<file path="config.mk">
export PLATFORM = ihp-sg13g2
export DESIGN_NAME = apb_master_slave_pair
export DESIGN_NICKNAME = d
export VERILOG_FILES = /design/src/rtl/apb_master_slave_pair.sv
export SDC_FILE = /design/constraint.sdc
export NUM_CORES = 2
export LEC_CHECK = 0
export ABC_AREA = 1
export CAP_MARGIN = 20
export CORE_MARGIN = 24
export CORE_UTILIZATION = 48
export CTS_CLUSTER_SIZE = 7
export DETAILED_ROUTE_END_ITERATION = 7
export DONT_BUFFER_PORTS = 1
export GPL_TIMING_DRIVEN = 0
export PLACE_DENSITY = 0.69
export SETUP_SLACK_MARGIN = 0.02
export SLEW_MARGIN = 20
export SYNTH_ARGS = -nofsm -noshare
export SYNTH_HDL_FRONTEND = slang
export SYNTH_SLANG_ARGS = --single-unit
</file>
<file path="constraint.sdc">
create_clock -name pclk -period 3.1 [get_ports pclk]
set_input_delay 0.62 -clock pclk [delete_from_list [all_inputs] [get_ports pclk]]
set_output_delay 0.62 -clock pclk [all_outputs]
set_load 0.005 [all_outputs]
</file>
<file path="src/rtl/apb_master_slave_pair.sv">
// ---------------------------------------------------------------------------
// apb_master_slave_pair
//
// A self-contained APB3 subsystem made of two parts:
//   * a master that turns a single-cycle `start` request into one
//     SETUP/ACCESS transfer;
//   * a slave register-file memory with a fixed number of wait states.
// The APB bus between them is exported as outputs for observation only.
//
// Parameters
//   ADDR_WIDTH  : width of addr / paddr
//   DATA_WIDTH  : width of wdata / rdata / pwdata / prdata
//   MEM_DEPTH   : number of slave words (valid addresses 0..MEM_DEPTH-1)
//   WAIT_STATES : ACCESS cycles with pready low before pready rises (0..7)
//
// Ports
//   pclk, presetn     : clock (rising edge), asynchronous active-low reset
//   start             : request pulse, sampled only while the master is idle
//   write/addr/wdata  : transfer kind, address and write data, taken with start
//   rdata             : data of the last completed read
//   done              : one-cycle completion pulse
//   err               : slave error of the last transfer (valid with done)
//   psel ... pslverr  : observed APB signals
// ---------------------------------------------------------------------------
module apb_master_slave_pair #(
    parameter int ADDR_WIDTH  = 16,
    parameter int DATA_WIDTH  = 16,
    parameter int MEM_DEPTH   = 64,
    parameter int WAIT_STATES = 0
) (
    input  logic                  pclk,
    input  logic                  presetn,
    input  logic                  start,
    input  logic                  write,
    input  logic [ADDR_WIDTH-1:0] addr,
    input  logic [DATA_WIDTH-1:0] wdata,
    output logic [DATA_WIDTH-1:0] rdata,
    output logic                  done,
    output logic                  err,
    output logic                  psel,
    output logic                  penable,
    output logic                  pwrite,
    output logic [ADDR_WIDTH-1:0] paddr,
    output logic [DATA_WIDTH-1:0] pwdata,
    output logic [DATA_WIDTH-1:0] prdata,
    output logic                  pready,
    output logic                  pslverr
);

    // Memory index width; at least one bit so a depth of 1 still works.
    localparam int IDX_W = (MEM_DEPTH > 1) ? $clog2(MEM_DEPTH) : 1;

    // Range limit one bit wider than paddr so the full address is compared
    // without the depth being truncated.
    localparam logic [ADDR_WIDTH:0] DEPTH_LIM = (ADDR_WIDTH + 1)'(MEM_DEPTH);

    // Wait-state target as a 3-bit value, matching the counter width.
    localparam logic [2:0] WAIT_LIM = 3'(WAIT_STATES);

    // -----------------------------------------------------------------------
    // Master
    // -----------------------------------------------------------------------
    typedef enum logic [1:0] {
        ST_IDLE   = 2'b00,
        ST_SETUP  = 2'b01,
        ST_ACCESS = 2'b10
    } state_t;

    state_t                state_r;
    state_t                state_s;

    logic                  psel_r;
    logic                  psel_s;
    logic                  penable_r;
    logic                  penable_s;
    logic                  pwrite_r;
    logic                  pwrite_s;
    logic [ADDR_WIDTH-1:0] paddr_r;
    logic [ADDR_WIDTH-1:0] paddr_s;
    logic [DATA_WIDTH-1:0] pwdata_r;
    logic [DATA_WIDTH-1:0] pwdata_s;
    logic [DATA_WIDTH-1:0] rdata_r;
    logic [DATA_WIDTH-1:0] rdata_s;
    logic                  done_r;
    logic                  done_s;
    logic                  err_r;
    logic                  err_s;

    // Slave-side signals used by the master.
    logic                  pready_s;
    logic                  pslverr_s;
    logic [DATA_WIDTH-1:0] prdata_s;

    // Master state and all bus/user outputs are registered together, so
    // psel/penable change exactly on the edge that moves the FSM.
    always_ff @(posedge pclk or negedge presetn) begin
        if (!presetn) begin
            state_r   <= ST_IDLE;
            psel_r    <= 1'b0;
            penable_r <= 1'b0;
            pwrite_r  <= 1'b0;
            paddr_r   <= '0;
            pwdata_r  <= '0;
            rdata_r   <= '0;
            done_r    <= 1'b0;
            err_r     <= 1'b0;
        end else begin
            state_r   <= state_s;
            psel_r    <= psel_s;
            penable_r <= penable_s;
            pwrite_r  <= pwrite_s;
            paddr_r   <= paddr_s;
            pwdata_r  <= pwdata_s;
            rdata_r   <= rdata_s;
            done_r    <= done_s;
            err_r     <= err_s;
        end
    end

    // Next-state and next-output logic for the master FSM. The values
    // computed here are what the registered outputs show in the next cycle.
    always_comb begin
        state_s   = state_r;
        psel_s    = 1'b0;
        penable_s = 1'b0;
        pwrite_s  = pwrite_r;
        paddr_s   = paddr_r;
        pwdata_s  = pwdata_r;
        rdata_s   = rdata_r;
        done_s    = 1'b0;
        err_s     = err_r;

        case (state_r)
            ST_IDLE: begin
                if (start) begin
                    state_s  = ST_SETUP;
                    psel_s   = 1'b1;
                    pwrite_s = write;
                    paddr_s  = addr;
                    pwdata_s = wdata;
                end else begin
                    state_s  = ST_IDLE;
                end
            end

            ST_SETUP: begin
                state_s   = ST_ACCESS;
                psel_s    = 1'b1;
                penable_s = 1'b1;
            end

            ST_ACCESS: begin
                if (pready_s) begin
                    // Completion: back to IDLE with a done pulse next cycle.
                    state_s = ST_IDLE;
                    done_s  = 1'b1;
                    err_s   = pslverr_s;
                    if (!pwrite_r) begin
                        rdata_s = prdata_s;
                    end else begin
                        rdata_s = rdata_r;
                    end
                end else begin
                    state_s   = ST_ACCESS;
                    psel_s    = 1'b1;
                    penable_s = 1'b1;
                end
            end

            default: begin
                state_s = ST_IDLE;
            end
        endcase
    end

    // -----------------------------------------------------------------------
    // Slave
    // -----------------------------------------------------------------------
    logic [DATA_WIDTH-1:0] mem_r [MEM_DEPTH];
    logic [2:0]            wait_cnt_r;
    logic                  addr_ok_s;
    logic [IDX_W-1:0]      idx_s;

    // The range check uses the whole address; only then are the low bits
    // used as the memory index, so out-of-range addresses never alias.
    always_comb begin
        addr_ok_s = ({1'b0, paddr_r} < DEPTH_LIM);
        idx_s     = paddr_r[IDX_W-1:0];
    end

    // Ready and error responses of the slave.
    always_comb begin
        pready_s  = 1'b0;
        pslverr_s = 1'b0;
        if (psel_r && penable_r && (wait_cnt_r == WAIT_LIM)) begin
            pready_s  = 1'b1;
            pslverr_s = !addr_ok_s;
        end else begin
            pready_s  = 1'b0;
            pslverr_s = 1'b0;
        end
    end

    // Read data is driven only for an in-range read; anything else reads 0.
    always_comb begin
        prdata_s = '0;
        if (psel_r && !pwrite_r && addr_ok_s) begin
            prdata_s = mem_r[idx_s];
        end else begin
            prdata_s = '0;
        end
    end

    // Wait counter: counts ACCESS cycles, restarts whenever penable is low
    // and after the ready cycle so each transfer starts from zero.
    always_ff @(posedge pclk or negedge presetn) begin
        if (!presetn) begin
            wait_cnt_r <= 3'd0;
        end else if (!penable_r || pready_s) begin
            wait_cnt_r <= 3'd0;
        end else begin
            wait_cnt_r <= wait_cnt_r + 3'd1;
        end
    end

    // Memory array: cleared by reset, written on the ready edge of an
    // in-range write.
    always_ff @(posedge pclk or negedge presetn) begin
        if (!presetn) begin
            mem_r <= '{default: '0};
        end else if (pready_s && pwrite_r && addr_ok_s) begin
            mem_r[idx_s] <= pwdata_r;
        end
    end

    // -----------------------------------------------------------------------
    // Output mapping
    // -----------------------------------------------------------------------
    assign psel    = psel_r;
    assign penable = penable_r;
    assign pwrite  = pwrite_r;
    assign paddr   = paddr_r;
    assign pwdata  = pwdata_r;
    assign rdata   = rdata_r;
    assign done    = done_r;
    assign err     = err_r;
    assign prdata  = prdata_s;
    assign pready  = pready_s;
    assign pslverr = pslverr_s;

endmodule

</file>
==> results_dict.tcl <==
set metrics [dict create \
    portBuffers 0 \
    yosysWarningCount 1 \
    die_outline_width_um 520.7 \
    cts.hold.buffers_added 0 \
    class_of_the_most_critical_setup_path "reg2reg" \
    post-route-min-period_ns 3.149 \
    power.density_cell_area_mw_per_mm2 377.9 \
    clkSlewWorstSetupHoldPaths_ns 0.03 \
    hp-start "mem_r[479]" \
    timing.reg2reg.setup_slack_ns -0.05 \
    well_tap_count 0 \
    syn_inst 6151 \
    grt_max_degree 492 \
    synthFlopType "sg13g2_dfrbpq_1" \
    synth.most_common_cell "sg13g2_nand2_1" \
    antenna_found_initial 4 \
    synth-seq-cells 1081 \
    syn_to_final_growth_pct 16.26 \
    rows 124 \
    cell_type_contributing_the_most_total_cell_area_after_synthesis "sg13g2_dfrbpq_1" \
    violations "fanout limit, setup timing" \
    ctsLongestPathBuffers 4 \
    synthesis.area_mm2 0.1072 \
    number_of_violations_of_the_max_capacitance_limit 0 \
    wl_per_cell_um 54.68 \
    grt_total_usage 0.1743 \
    worstPathArrival_ns 3.46 \
    grt_pass1_wl_mm 495.8 \
    critical_path.reg2reg.startpoint "paddr[5]" \
    post_route_wl_mm 388.5 \
    cell_type_of_the_slowest_stage_on_the_worst_timing_path "sg13g2_nor3_1" \
    initial_utilization 0.4844 \
    yosysTopAreaCellShare 0.4938 \
    floorplan.die.height_um 520.7 \
    crit_share_post_route 1.016 \
    critical_path.max_stage_delay_ns 0.34 \
    place.gp.congestion 0.5627 \
    timing.max_slew.rel_slack 0.7018 \
    timing.reg2reg.worst_path_depth 28 \
    synth.top_cells.by_count "1,888 x sg13g2_nand2_1, 1,081 x sg13g2_dfrbpq_1, 1,030 x sg13g2_o21ai_1, 682 x sg13g2_nand2_2, 436 x sg13g2_nand3_1" \
    avgViaCountPerCell 7.564 \
    placedCellCount 6632 \
    worst_slew_pin_slew_ns 0.7476 \
    dr.first_iter.drc_count 7245 \
    dr_total_vias 53740 \
    synth-seq-area-share 0.4938 \
    syn_area_per_cell_um2 17.44 \
    final.setup_skew_ns 0.01486 \
    io_pins 107 \
    synthTopCellsByArea "sg13g2_dfrbpq_1 49%, sg13g2_nand2_1 13%, sg13g2_buf_16 9.7%" \
    root_buffer "sg13g2_buf_16" \
    cpMostUsedCell "sg13g2_buf_1" \
    whs_path_depth 2 \
    postSynthNetCount 6187 \
    cts_buffers 204 \
    finish.net_count 7136 \
    share_of_final_layout_standard_cells_stronger_than_drive_strength_1 0.2584 \
    drc 0 \
    antenna_left 0 \
    crit_path_end_kind "flop" \
    cp_max_fo 8 \
    drt-pass1-iter-count 5 \
    worst_skew_pair.late_latency_ns 0.43 \
    number_of_max_fanout_violations_in_the_final_report 2 \
    core_mm2 0.2214 \
    result_of_the_run "finished with violations" \
    final-setup-viol-count 2 \
    fin_total_pwr_mw 47.12 \
    rsz0062_at_grt "true" \
    post-dp-hpwl_mm 288.2 \
    die_area_mm2 0.2711 \
    clock-sinks 1081 \
    worst_hold_path_type "reg2reg" \
    final-max-slew-violation-count 0 \
    worst_r2r_endpoint "rdata[0]" \
    setup.worst_path.start_class "flop" \
    ctsHtreeMaxLevel 5 \
    clock_tree_from_tritoncts "built" \
    timing.hold.worst_endpoint "mem_r[479]" \
    required_ns 3.41 \
    dpl_worst_slack_ns -0.7818 \
    netlist-cell-type-count 26 \
    timing.final.ws_setup_ns -0.04883 \
    vdd.ir_drop.worst_uv 15450 \
    hold_viol 0 \
    final_core_util 0.5632 \
    globalRouteOverflowTotal 0 \
    leakage_nw 7153 \
    final-instance-count-excl-fill 7105 \
    max_clock_freq_mhz 317.6 \
    number_of_global_route_vias_before_repair 47910 \
]
==> flip-flops by register name, indices dropped and copies added (netlist names) <==
register and cells:
done 1, err 1, mem_r 1024, paddr 16, penable 1, psel 1, pwdata 16, pwrite 1
rdata 16, state_r 1, wait_cnt_r 3
==> logic make-up after synthesis <==
| group | after synthesis | synth area share |
|---|---|---|
| AO/OA/AOI/OAI | 1054 | 0.08916 |
| buffers and inverters | 630 | 0.1504 |
| XOR/XNOR | 1 | 0.0001353 |
| multiplexers | 10 | 0.001692 |
| AND/OR/NAND/NOR | 3375 | 0.2648 |
| flip-flops | 1081 | 0.4938 |
==> metrics by stage <==
stage / setup TNS, ns / hold WS [ns] / area, um2
after global placement: -1395.72 / 0.2748 / 107200
final: -0.06786 / 0.2850 / 124700
after detailed placement: -288.67 / 0.2776 / 110800
after global routing: -0.6539 / 0.1982 / 124700
after CTS: -0.5584 / 0.1418 / 122600
after floorplan: 0 / 0.2662 / 107200
==> metal layers <==
metal / global-route usage / wire (um)
Metal5: 0.01017 / 10770
Metal4: 0.03070 / 51680
Metal3: 0.2970 / 178100
Metal2: 0.3668 / 148000
==> where the power goes <==
part / internal, mW / switching, mW
Combinational: 3.56 / 9.44
Clock: 9.81 / 4.87
Sequential: 19.2 / 0.201
Total: 32.6 / 14.5
==> repair_timing <==
item                                    in CTS  in global routing
setup buffers                               50                 28
endpoints found under the setup margin     495                 73
pin swaps                                   67                 37
resized for setup                          380                115
==> worst max path at each step <==
stage	cells past startpoint	slack [ns]	endpoint	start
2_1_floorplan	16	1.27	prdata[9]	paddr[0]
3_3_place_gp	0	-2.10	mem_r[904]	presetn
3_5_place_dp	2	-0.78	mem_r[1020]	presetn
4_1_cts	19	-0.13	prdata[5]	paddr[0]
5_1_grt	19	-0.10	prdata[0]	paddr[0]
6_report	28	-0.05	rdata[0]	paddr[5]
==> cell type report <==
cell class / count / area (um2)
clock inverter: 1 / 10.89
timing repair buffer: 745 / 7254
fill: 11440 / 96700
clock buffer: 209 / 9480
sequential: 1081 / 52960
multi-input combinational: 4440 / 38730
antenna: 1 / 5.443
inverter: 39 / 248.6
buffer: 589 / 15990
==> critical path: cells and delay by family, from the launching register on <==
family	cells	cell delay, ns
buffers and inverters	21	1.99
and+or+nand+nor	7	0.83
DFF	1	0.22
==> placed cells by master, fill, tap and decap left out, types with 2 or more instances in the layout <==
master	netlist	layout
sg13g2_nand2_1	1888	1758
sg13g2_dfrbpq_1	1081	1078
sg13g2_o21ai_1	1030	1030
sg13g2_nand2_2	682	812
sg13g2_buf_1	121	698
sg13g2_buf_16	229	462
sg13g2_nand3_1	436	436
sg13g2_buf_8	150	188
sg13g2_nor2_1	200	177
sg13g2_nor2_2	122	145
sg13g2_buf_2	44	104
sg13g2_buf_4	47	91
sg13g2_inv_1	31	31
sg13g2_a21oi_1	24	24
sg13g2_and2_1	16	15
sg13g2_nor2b_2	10	10
sg13g2_mux2_1	10	10
sg13g2_nor3_2	5	8
sg13g2_nor3_1	10	7
sg13g2_inv_2	6	6
sg13g2_dfrbpq_2	0	3
sg13g2_and3_1	2	2
sg13g2_inv_8	2	2
sg13g2_nor4_2	2	2
Note: power is estimated with default switching activity, not from simulation.
